<file path="src/rtl/counter_m_monitor.sv">
// Consumer-side checker for a mod-M counter: locks onto the observed sequence, then flags and counts deviations and wraps.
// Optional first-error capture outputs are built when COUNTER_M_MON_FIRST_ERR_EN is defined.
module counter_m_monitor #(
  parameter int M        = 10,
  parameter int WIDTH    = 4,
  parameter int ERR_W    = 8,
  parameter int SYNC_LEN = 2
) (
  input  logic             clk,
  input  logic             reset,
  input  logic             enable,
  input  logic [WIDTH-1:0] count_in,
  input  logic             carry_in,
  output logic             locked,
  output logic             error,
  output logic [ERR_W-1:0] err_count,
  output logic [ERR_W-1:0] wrap_count,
  output logic [WIDTH-1:0] expected
`ifdef COUNTER_M_MON_FIRST_ERR_EN
  ,
  output logic             first_err_valid,
  output logic [WIDTH-1:0] first_err_value
`endif
);

  localparam logic [1:0] S_UNLOCKED = 2'd0;
  localparam logic [1:0] S_SYNC     = 2'd1;
  localparam logic [1:0] S_LOCKED   = 2'd2;

  localparam int               MATCH_W  = $clog2(SYNC_LEN + 1);
  localparam logic [MATCH_W-1:0] SYNC_TGT = MATCH_W'(SYNC_LEN);
  localparam logic [WIDTH-1:0] LAST     = WIDTH'(M - 1);
  localparam logic [ERR_W-1:0] SAT      = '1;

  logic [1:0]         state;
  logic [MATCH_W-1:0] match_cnt;
  logic [MATCH_W-1:0] match_inc;
  logic               sample_ok;
  logic               hit;
  logic [WIDTH-1:0]   prediction;

  // Explicit compare against M-1 so a modulus below 2**WIDTH never relies on overflow.
  function automatic logic [WIDTH-1:0] next_count(input logic [WIDTH-1:0] c, input logic e);
    if (!e)
      return c;
    if (c == LAST)
      return '0;
    return c + WIDTH'(1);
  endfunction

  // Comparing against LAST rather than M keeps the check correct when M == 2**WIDTH.
  assign sample_ok  = (count_in <= LAST) && (carry_in == (count_in == LAST));
  assign hit        = sample_ok && (count_in == expected);
  assign prediction = next_count(count_in, enable);
  assign match_inc  = match_cnt + MATCH_W'(1);

  // NOTE: all state below is updated with non-blocking assignments so every
  // register samples the pre-edge values of its neighbours.
  always_ff @(posedge clk) begin
    if (reset) begin
      state      <= S_UNLOCKED;
      match_cnt  <= '0;
      locked     <= 1'b0;
      error      <= 1'b0;
      err_count  <= '0;
      wrap_count <= '0;
      expected   <= '0;
`ifdef COUNTER_M_MON_FIRST_ERR_EN
      first_err_valid <= 1'b0;
      first_err_value <= '0;
`endif
    end else begin
      error <= 1'b0;
      case (state)
        S_UNLOCKED: begin
          if (sample_ok) begin
            expected  <= prediction;
            match_cnt <= '0;
            state     <= S_SYNC;
          end
        end
        S_SYNC: begin
          if (hit) begin
            expected  <= prediction;
            match_cnt <= match_inc;
            if (match_inc == SYNC_TGT) begin
              state  <= S_LOCKED;
              locked <= 1'b1;
            end
          end else begin
            state <= S_UNLOCKED;
          end
        end
        S_LOCKED: begin
          if (hit) begin
            expected <= prediction;
            if (enable && (count_in == LAST) && (wrap_count != SAT))
              wrap_count <= wrap_count + ERR_W'(1);
          end else begin
            // The offending sample is discarded; resync starts on the next cycle.
            error  <= 1'b1;
            locked <= 1'b0;
            state  <= S_UNLOCKED;
            if (err_count != SAT)
              err_count <= err_count + ERR_W'(1);
`ifdef COUNTER_M_MON_FIRST_ERR_EN
            if (!first_err_valid) begin
              first_err_valid <= 1'b1;
              first_err_value <= count_in;
            end
`endif
          end
        end
        default: begin
          state  <= S_UNLOCKED;
          locked <= 1'b0;
        end
      endcase
    end
  end

endmodule

</file>
<file path="config.mk">
export PLATFORM = ihp-sg13g2
export DESIGN_NAME = counter_m_monitor
export DESIGN_NICKNAME = d
export VERILOG_FILES = /design/src/rtl/counter_m_monitor.sv
export SDC_FILE = /design/constraint.sdc
export NUM_CORES = 1
export LEC_CHECK = 0
export BUFFER_PORTS_ARGS = -buffer_cell sg13g2_buf_1
export CAP_MARGIN = 20
export CORE_MARGIN = 20
export CORE_UTILIZATION = 50
export DETAILED_ROUTE_END_ITERATION = 8
export GPL_TIMING_DRIVEN = 0
export PLACE_DENSITY = 0.82
export REMOVE_ABC_BUFFERS = 1
export SYNTH_ARGS = -nofsm -noshare
export SYNTH_HDL_FRONTEND = slang
export SYNTH_SLANG_ARGS = --single-unit
</file>
<file path="constraint.sdc">
create_clock -name clk -period 2.15 [get_ports clk]
set_clock_uncertainty 0.05 [all_clocks]
set_input_delay 0 -clock clk [delete_from_list [all_inputs] [get_ports clk]]
set_output_delay 0 -clock clk [all_outputs]
set_load 0.03 [all_outputs]
</file>
Word-level counts from Yosys, hierarchy flattened
Cells that the tools add are included.
{ "word_totals": {"ff_bits": 26, "in_bits": 8, "output_inout_bits": 22} }
{ "classes": {"eq_ne": 14, "n_bitwise": 3, "magnitude_cmp": 1, "n_mux": 22, "add_sub_neg": 4, "reduce_logical": 15} }
{ "op_table": {"columns": ["op", "n"], "rows": [
  ["$mux 4", 6],
  ["$add 8x1->8 const B", 2],
  ["$ne 8x8->1 const B", 2],
  ["$reduce_and 3->1", 5],
  ["$mux 2", 6],
  ["$ne 2x2->1 const B", 4],
  ["$pmux 4 s2", 1],
  ["$mux 1", 6],
  ["$pmux 2 s3", 1],
  ["$add 4x1->4 const B", 1],
  ["$eq 2x2->1 const B", 2],
  ["$eq 4x4->1", 1],
  ["$eq 4x4->1 const B", 1],
  ["$le 4x4->1 const B", 1],
  ["$logic_and 1x1->1", 4],
  ["$pmux 2 s2", 1],
  ["$reduce_and 4->1", 1],
  ["$reduce_bool 2->1", 2],
  ["$reduce_or 2->1", 2],
  ["$ne 3x3->1 const B", 1],
  ["$not 1->1", 3],
  ["$pmux 1 s3", 1],
  ["$add 2x1->2 const B", 1],
  ["$eq 2x1->1 const B", 1],
  ["other kinds (3)", 3]
]} }

Longest topological paths before layout
Gate-level depths: netlist of the first run.
{ "depth": {"ltp_word": 7, "depth_mapped": 6, "mapped_depth_nobuf": 5} }

Worst setup path before layout of the first run
OpenSTA, ideal clock, no wires.
{ "synth_timing": {"path_type": "reg-to-reg", "start": "register expected[0]", "end": "register wrap_count[1]", "path_stages_with_launch": 6, "arrival_time_ps": 1193, "setup_time_ps": 122, "setup_slack_ps": 785, "synth_period_minus_slack_ps": 1365, "path_buffers": 0, "cell_sequence": "dfrbpq_1 > xnor2_1 > nand4_1 > a21oi_2 > and4_1 > mux2_1"} }
{ "synth_between": {"elab_chain_cells": 3} }
{ "synth_rtl": {"columns": ["item", "line", "rtl"], "rows": [
  ["start: declaration", "18", "output logic [WIDTH-1:0] expected"],
  ["start signal: assignment", "77", "expected <= prediction;"],
  ["start signal: assignment", "84", "expected <= prediction;"],
  ["start signal: assignment", "96", "expected <= prediction;"],
  ["$eq 4x4->1", "53", "assign hit = sample_ok && (count_in == expected);"],
  ["$logic_and 1x1->1", "53", null],
  ["$reduce_and 3->1 (no source line)", null, null],
  ["end signal: assignment", "98", "wrap_count <= wrap_count + ERR_W'(1);"],
  ["end: declaration", "17", "output logic [ERR_W-1:0] wrap_count,"]
]} }
No other way between the ends.
A chain may end at the register's enable or synchronous reset.

Final worst setup path of the first run
{ "layout_timing": {"start": "register expected[2]", "end": "register wrap_count[1]"} }
Same word-level chain as after synthesis.

==> results.py, run 1 <==
metrics = {
    "power": {
        "totalPowerFinal_uw": 924,
        "peakVddDrop_mv": 1.60,
        "sequentialPowerShare": 0.718,
        "switching_share": 0.163,
        "power_density_nw_per_um2": 272,
        "p_int_uw": 773,
        "power_frac_comb": 0.073,
        "pwr-share-clk": 0.209,
        "leakage_nw": 131,
        "power_switching_uw": 151,
    },
    "floorplanning": {
        "die_w_um": 116,
        "dieHeight_um": 116,
        "n_tap_cell": 0,
        "start_util": 0.532,
        "core_area_sq_um": 5450,
        "fp.dieArea_sq_um": 13500,
        "ioPinCount": 30,
        "row_count": 19,
    },
    "detailed_routing": {
        "avgViaCountPerCell": 5.65,
        "first_iter_violations": 89,
        "antenna_left": 0,
        "wl_um": 5080,
        "wl_per_cell_um": 20.3,
        "drc_errors": 0,
        "drt_pass1_iterations": 4,
        "vias": 1412,
    },
    "finish": {
        "multi_input_area_sq_um": 1530,
        "layout_commonest_cell": "buf_1",
        "register_area_sq_um": 1270,
        "area_growth_pct": 17.1,
        "layout.nets": 258,
        "antennaDiodeCount": 0,
        "fillers": 331,
        "drive_gt1_frac": 0.0280,
        "most-common-layout-cells": "38 x buf_1, 26 x dfrbpq_1, 26 x tiehi, 21 x nor2_1, 16 x nor2b_1",
    },
    "yosys": {
        "postSynthCellCount": 186,
        "synth_area_sq_um": 2900,
        "avgSynthCellArea_sq_um": 15.6,
        "yosys_warnings": 1,
        "synth.mux.area_fraction": 0.0939,
        "synthFlopType": "dfrbpq_1",
        "ys_seq_elements": 26,
        "yosys.area_share.simple": 0.318,
        "yosysSeqAreaShare": 0.439,
        "synth_comb_area_leader": "simple AND/OR/NAND/NOR gates",
        "synth_compound_gate_area_share": 0.0845,
        "ys_types": 27,
        "synth-xor-area-share": 0.0300,
    },
    "critical_path": {
        "setup.worst_path.start": "expected[2]",
        "crit_path_end": "wrap_count[1]",
        "crit_type": "flop to flop",
        "cp.required_ns": 2.18,
        "r2r_cells": 6,
        "path_max_fanout": 8,
        "r2r-end": "wrap_count[1]",
        "ff2ff_setup_slack_ns": 0.63,
        "cp-start-kind": "flop",
        "r2r_start": "expected[2]",
        "critPathCaptureType": "flop",
        "crit_arrival_ns": 1.55,
    },
    "cts": {
        "clk_latency_ns": 0.20,
        "cts_max_path_buffers": 2,
        "post_cts_resized": 0,
        "cts_tree": "done",
        "htree_levels": 2,
        "ctsHoldBuffers": 0,
        "cts_root_buffer": "buf_4",
        "clkSlewWorstSetupHoldPaths_ns": 0.05,
        "cts_buffers": 5,
        "cts.sinks": 26,
        "cts_setup_buffers": 0,
    },
    "sta": {
        "rsz0062_at_grt": "no",
        "fin_ws_ns": 0.633,
        "drv_fanout": 0,
        "setup_tns_ns": 0,
        "tightestPinTransition_ns": 0.356,
        "max_freq_mhz": 659,
        "drv_slew": 0,
        "finalSetupViolCount": 0,
        "min_period_ns": 1.52,
        "slew_headroom": 0.858,
        "hold_viol_final": 0,
        "timing.hold.ws_ns": 0.101,
        "post-route-period-util": 0.706,
    },
    "global_route": {
        "antenna_found_initial": 0,
        "grt_pass1_wl_um": 8330,
        "grt_pass1_vias": 1389,
        "overflow": 0,
        "grt_usage": 0.0549,
        "grt_max_degree": 9,
    },
    "outcome": {
        "status": "finished, final reports clean",
    },
    "worst_hold_path": {
        "min_path_type": "input port to flop",
    },
    "placement": {
        "portBuffers": 29,
        "gp_congestion": 0.521,
        "hpwl_um": 4080,
        "preCtsSetupSlack_ns": 0.639,
    },
    "flow_run": {
        "drv_cap": 0,
    },
}
area by class of cell:
cell class              count  share of cell area
clock buffers               5              0.0214
clock inverters             2             0.00321
inverters                   9              0.0144
multi-input cells         144               0.449
flip-flops and latches     26               0.375
tie cells                  26              0.0556
repair buffers             38              0.0812
flip-flops by register name, summed over array words and instances, names as in the netlist:
signal      cells
expected        4
error           1
state           2
wrap_count      8
locked          1
match_cnt       2
err_count       8
critical path, stage by stage (launching register included):
cell and delay, ns:
dfrbpq_1 0.21, xnor2_1 0.12, nand4_1 0.33, a21oi_2 0.15
buf_1 0.18, and4_1 0.19, mux2_1 0.16
routing by layer:
layer | share of wire | vias up | routed length (um) | GRT usage
Metal1 | - | 780 | - | -
Metal2 | 0.53 | 602 | 2700 | 0.145
Metal3 | 0.43 | 30 | 2190 | 0.0826
Metal4 | 0.037 | 0 | 186 | 0
Metal5 | 0 | - | 0 | 0
cell usage after synthesis (2+ instances only):
master | n | area, sq um
dfrbpq_1 | 26 | 1270
buf_1 | 6 | 43.5
nor2b_1 | 16 | 145
inv_1 | 9 | 49.0
o21ai_1 | 7 | 63.5
nor3_1 | 10 | 90.7
mux2_1 | 15 | 272
and3_1 | 2 | 25.4
or2_1 | 2 | 18.1
and4_1 | 7 | 102
a221oi_1 | 3 | 43.5
nand2b_1 | 4 | 36.3
xnor2_1 | 5 | 72.6
nand3_1 | 10 | 90.7
nand4_1 | 11 | 120
a21oi_1 | 11 | 99.8
nand2_1 | 8 | 58.1
nor2_1 | 21 | 152
and2_1 | 5 | 45.4
worst min path at each step:
stage,start,to,cells past startpoint
after floorplan,reset,err_count[7],1
after global placement,error,error,1
after detailed placement,error,error,1
after CTS,enable,expected[0],4
after global routing,enable,expected[0],4
final,enable,expected[0],4
stage by stage:
stage	cells	utilization	instance area, sq um
5_1_grt	250	0.624	3400
4_1_cts	250	0.624	3400
6_report	250	0.624	3400
2_1_floorplan	205	-	3040
3_3_place_gp	234	0.596	3250
3_5_place_dp	243	0.608	3310
power by group through the flow:
| stage | logic [mW] | clock network, mW | registers (mW) |
|---|---|---|---|
| after floorplan | 0.0369 | 0 | 0.677 |
| after global routing | 0.0764 | 0.218 | 0.663 |
| after detailed placement | 0.0667 | 0 | 0.673 |
| final | 0.0672 | 0.193 | 0.664 |
| after CTS | 0.0669 | 0.201 | 0.663 |
| after global placement | 0.0616 | 0 | 0.673 |
logic make-up (layout without fill, tap and decap cells):
logic type             after synthesis  count (layout)
AO/OA/AOI/OAI                       24              24
multiplexers                        15              15
flip-flops                          26              26
buffers and inverters               15              54
AND/OR/NAND/NOR                     99              99
other                                1              26
XOR/XNOR                             6               6
Note: power is estimated with default switching activity, not from simulation.
==> run 2, diff against run 1 <==
clock period = 1.48 ns   (was 2.15 ns; I/O delays follow)
==> results.py, run 2 (synthesis results as in run 1) <==
metrics = {
    "floorplanning": {
        "start_util": 0.532,
        "die_w_um": 116,
        "core_area_sq_um": 5450,
        "ioPinCount": 30,
        "fp.dieArea_sq_um": 13500,
        "dieHeight_um": 116,
        "row_count": 19,
        "n_tap_cell": 0,
    },
    "detailed_routing": {
        "avgViaCountPerCell": 5.67,
        "drt_pass1_iterations": 4,
        "wl_per_cell_um": 20.3,
        "vias": 1424,
        "first_iter_violations": 85,
        "wl_um": 5090,
        "antenna_left": 0,
        "drc_errors": 0,
    },
    "cts": {
        "ctsHoldBuffers": 0,
        "clk_latency_ns": 0.20,
        "htree_levels": 2,
        "cts_root_buffer": "buf_4",
        "cts_tree": "done",
        "cts_max_path_buffers": 2,
        "cts_buffers": 5,
        "clkSlewWorstSetupHoldPaths_ns": 0.05,
        "cts.sinks": 26,
    },
    "sta": {
        "tightestPinTransition_ns": 0.353,
        "drv_fanout": 0,
        "post-route-period-util": 0.931,
        "rsz0062_at_grt": "no",
        "slew_headroom": 0.859,
        "min_period_ns": 1.38,
        "hold_viol_final": 0,
        "finalSetupViolCount": 0,
        "drv_slew": 0,
        "max_freq_mhz": 726,
    },
    "finish": {
        "layout_commonest_cell": "buf_1",
        "fin_util": 0.627,
        "reg_top3": "err_count (8), wrap_count (8), expected (4)",
        "multi_input_area_sq_um": 1530,
        "register_area_sq_um": 1270,
        "fillers": 327,
        "most-common-layout-cells": "37 x buf_1, 26 x dfrbpq_1, 26 x tiehi, 21 x nor2_1, 16 x nor2b_1",
        "antennaDiodeCount": 0,
        "layout.nets": 259,
        "area_growth_pct": 17.8,
        "drive_gt1_frac": 0.0438,
    },
    "placement": {
        "hpwl_um": 4080,
        "gp_congestion": 0.521,
        "portBuffers": 29,
    },
    "critical_path": {
        "crit_slowest_cell": "or4_1",
        "cpPeakStageDelay_ns": 0.31,
        "crit_type": "flop to flop",
        "cp-start-kind": "flop",
        "critPathCaptureType": "flop",
        "r2r-end": "wrap_count[1]",
        "path_cells": "nand2b_1 > or4_1 > inv_1 > and4_1 > mux2_1",
        "r2r_start": "state[0]",
        "crit_arrival_ns": 1.41,
        "path_max_fanout": 8,
        "ff2ff_setup_slack_ns": 0.10,
        "cp.required_ns": 1.51,
        "r2r_cells": 5,
    },
    "global_route": {
        "grtUsagemetal3": 0.0828,
        "grt_max_degree": 9,
        "overflow": 0,
        "metal4_usage": 0,
        "grt.busiest_layer": "Metal2",
        "grt_pass1_vias": 1393,
        "grt_pass1_wl_um": 8340,
        "use_metal2": 0.145,
        "grt_usage": 0.0549,
        "antenna_found_initial": 0,
    },
    "power": {
        "leakage_nw": 131,
        "power_density_nw_per_um2": 394,
        "totalPowerFinal_mw": 1.34,
        "peakVddDrop_mv": 2.33,
    },
    "worst_hold_path": {
        "min_path_type": "input port to flop",
        "min_to": "expected[0]",
        "min_delay_path_depth": 4,
        "worstHoldStart": "enable",
    },
    "flow_run": {
        "drv_cap": 0,
    },
    "outcome": {
        "status": "finished, final reports clean",
    },
}
-- run 2: worst max-delay path by stage --
stage	startpoint	end	slack, ns	cells after the start
after floorplan	expected[0]	wrap_count[1]	0.11	5
after global placement	expected[0]	wrap_count[1]	0.04	5
after detailed placement	expected[2]	wrap_count[1]	-0.03	6
after CTS	expected[2]	wrap_count[2]	0.07	6
after global routing	expected[1]	expected[2]	0.01	6
final	state[0]	wrap_count[1]	0.10	5
-- run 2: report_power, final --
group	internal, mW	switching (mW)
Combinational	0.0372	0.0614
Clock	0.129	0.153
Sequential	0.958	0.00580
-- run 2: cell type report --
| cell class | instances | area share |
|---|---|---|
| clock inverters | 2 | 0.00319 |
| tie cells | 26 | 0.0552 |
| flip-flops and latches | 26 | 0.373 |
| repair buffers | 39 | 0.0839 |
| clock buffers | 5 | 0.0212 |
| multi-input cells | 144 | 0.449 |
| inverters | 9 | 0.0143 |
-- run 2: timing repair --
item / in CTS / in global routing
gates cloned: 0 / 0
setup buffers: 1 / 0
pin swaps: 1 / 1
setup endpoints to repair: 2 / 3
resized for setup: 0 / 4
-- run 2: worst max-delay path, delay by kind of cell (launching register included) --
family / cells / cell delay [ns]
AND/OR/NAND/NOR: 3 / 0.70
flip-flops: 1 / 0.25
multiplexers: 1 / 0.16
buffers and inverters: 1 / 0.10
-- run 2: metrics by stage --
stage / setup slack (ns) / cells / area, sq um / TNS [ns] / hold slack [ns]
CTS: 0.0714 / 251 / 3400 / 0 / 0.0840
finish: 0.102 / 251 / 3420 / 0 / 0.0983
floorplan: 0.115 / 205 / 3040 / 0 / 0.00272
global placement: 0.0444 / 234 / 3250 / 0 / 0.232
detailed placement: -0.0312 / 243 / 3310 / -0.0312 / 0.233
global route: 0.0116 / 251 / 3420 / 0 / 0.122
-- run 2: routing by layer --
metal / wire [um] / share of wire
Metal4: 143 / 0.028
Metal5: 2 / 0.00039
Metal2: 2760 / 0.54
Metal3: 2190 / 0.43
==> run 3, diff against run 2 <==
CORE_MARGIN = not set   (was 20)
RECOVER_POWER = 100   (was not set)
==> results.py, run 3 (synthesis results as in run 1) <==
metrics = {
    "critical_path": {
        "crit_arrival_ns": 1.44,
        "cp.required_ns": 1.51,
        "path_max_fanout": 8,
        "crit_type": "flop to flop",
        "r2r-end": "wrap_count[1]",
        "critPathCaptureType": "flop",
        "crit_path_end": "wrap_count[1]",
        "cp-start-kind": "flop",
        "setup.worst_path.start": "state[0]",
        "r2r_start": "state[0]",
        "ff2ff_setup_slack_ns": 0.07,
        "r2r_cells": 5,
    },
    "placement": {
        "portBuffers": 29,
        "preCtsSetupSlack_ns": -0.0341,
        "gp_congestion": 0.501,
        "hpwl_um": 4010,
    },
    "finish": {
        "reg_top3": "err_count (8), wrap_count (8), expected (4)",
        "antennaDiodeCount": 0,
        "drive_gt1_frac": 0.0278,
        "layout.nets": 260,
        "fillers": 308,
        "layout_commonest_cell": "buf_1",
        "most-common-layout-cells": "40 x buf_1, 26 x dfrbpq_1, 26 x tiehi, 21 x nor2_1, 16 x nor2b_1",
        "area_growth_pct": 17.6,
    },
    "cts": {
        "cts_max_path_buffers": 2,
        "clkSlewWorstSetupHoldPaths_ns": 0.05,
        "ctsHoldBuffers": 0,
        "htree_levels": 2,
        "cts_tree": "done",
        "cts_buffers": 5,
        "cts.sinks": 26,
        "cts_root_buffer": "buf_4",
        "clk_latency_ns": 0.20,
    },
    "worst_hold_path": {
        "min_path_type": "input port to flop",
        "min_delay_path_depth": 4,
    },
    "global_route": {
        "grt_pass1_wl_um": 8500,
        "grt_usage": 0.0609,
        "grt_pass1_vias": 1399,
        "antenna_found_initial": 0,
        "overflow": 0,
        "grt_max_degree": 9,
    },
    "power": {
        "power_density_nw_per_um2": 395,
        "totalPowerFinal_mw": 1.35,
        "leakage_nw": 135,
        "peakVddDrop_mv": 3.03,
    },
    "outcome": {
        "status": "finished, final reports clean",
    },
    "sta": {
        "rsz0062_at_grt": "no",
        "post-route-period-util": 0.954,
        "drv_fanout": 0,
        "tightestPinTransition_ns": 0.347,
        "slew_headroom": 0.862,
        "min_period_ns": 1.41,
        "max_freq_mhz": 708,
        "fin_ws_ns": 0.0683,
        "finalSetupViolCount": 0,
        "hold_viol_final": 0,
        "drv_slew": 0,
    },
    "detailed_routing": {
        "drt_pass1_iterations": 4,
        "drc_errors": 0,
        "antenna_left": 0,
        "avgViaCountPerCell": 5.63,
        "first_iter_violations": 101,
        "vias": 1420,
        "wl_um": 5140,
        "wl_per_cell_um": 20.4,
    },
    "flow_run": {
        "drv_cap": 0,
    },
    "floorplanning": {
        "fp.dieArea_sq_um": 12400,
        "core_area_sq_um": 5450,
        "start_util": 0.532,
        "n_tap_cell": 0,
        "ioPinCount": 30,
        "dieHeight_um": 111,
        "die_w_um": 111,
        "row_count": 19,
    },
}
==> run 3: changes by cell type in the layout (fill, tap and decap cells not counted) <==
cell,previous run,this run
buf_1,37,40
buf_2,2,0
and4_1,6,7
and4_2,1,0
nor3_1,9,10
nor3_2,1,0
==> run 3: worst min-delay path by stage <==
stage / end / from / slack, ns
2_1_floorplan: err_count[7] / reset / 0.003
3_3_place_gp: error / error / 0.23
3_5_place_dp: error / error / 0.23
4_1_cts: expected[0] / enable / 0.08
5_1_grt: expected[0] / enable / 0.10
6_report: expected[0] / enable / 0.08
==> run 3: report_power, final <==
part | total [mW] | switching, mW | internal (mW)
combinational | 0.0983 | 0.0615 | 0.0368
clock | 0.285 | 0.156 | 0.129
sequential | 0.963 | 0.00543 | 0.958
==> run 3: per-stage QoR <==
step / cells / utilization / hold slack [ns] / instance area, sq um / TNS (ns)
final: 252 / 0.626 / 0.0826 / 3410 / 0
after floorplan: 205 / - / 0.00272 / 3040 / 0
after CTS: 251 / 0.625 / 0.0824 / 3400 / 0
after global placement: 234 / 0.596 / 0.233 / 3250 / 0
after global routing: 252 / 0.626 / 0.103 / 3410 / 0
after detailed placement: 243 / 0.608 / 0.232 / 3310 / -0.0341
==> run 3: worst max-delay path, stage by stage, from the launching register on <==
cell	delay (ns)
dfrbpq_1	0.24
nand2b_1	0.23
or4_1	0.33
inv_1	0.11
and4_1	0.18
mux2_1	0.16
==> run 3: repair_timing <==
| action | CTS | global route |
|---|---|---|
| setup buffers | 1 | 1 |
| endpoints found under the setup margin | 3 | 2 |
| endpoints found under the hold margin | 0 | 0 |
| resized for setup | 0 | 1 |
| pin swaps | 1 | 0 |
==> run 3: cell type report <==
class / instances / area (sq um) / share of cell area
repair buffers: 40 / 290 / 0.0851
tie cells: 26 / 189 / 0.0553
multi-input cells: 144 / 1530 / 0.447
inverters: 9 / 49.0 / 0.0144
clock inverters: 2 / 10.9 / 0.00319
clock buffers: 5 / 72.6 / 0.0213
flip-flops and latches: 26 / 1270 / 0.373
==> run 3: per-layer routing <==
metal / global-route usage / vias up / routed length [um]
Metal1: - / 788 / -
Metal2: 0.162 / 608 / 2910
Metal3: 0.0909 / 24 / 2150
Metal4: 0 / 0 / 85
Metal5: 0 / - / 0
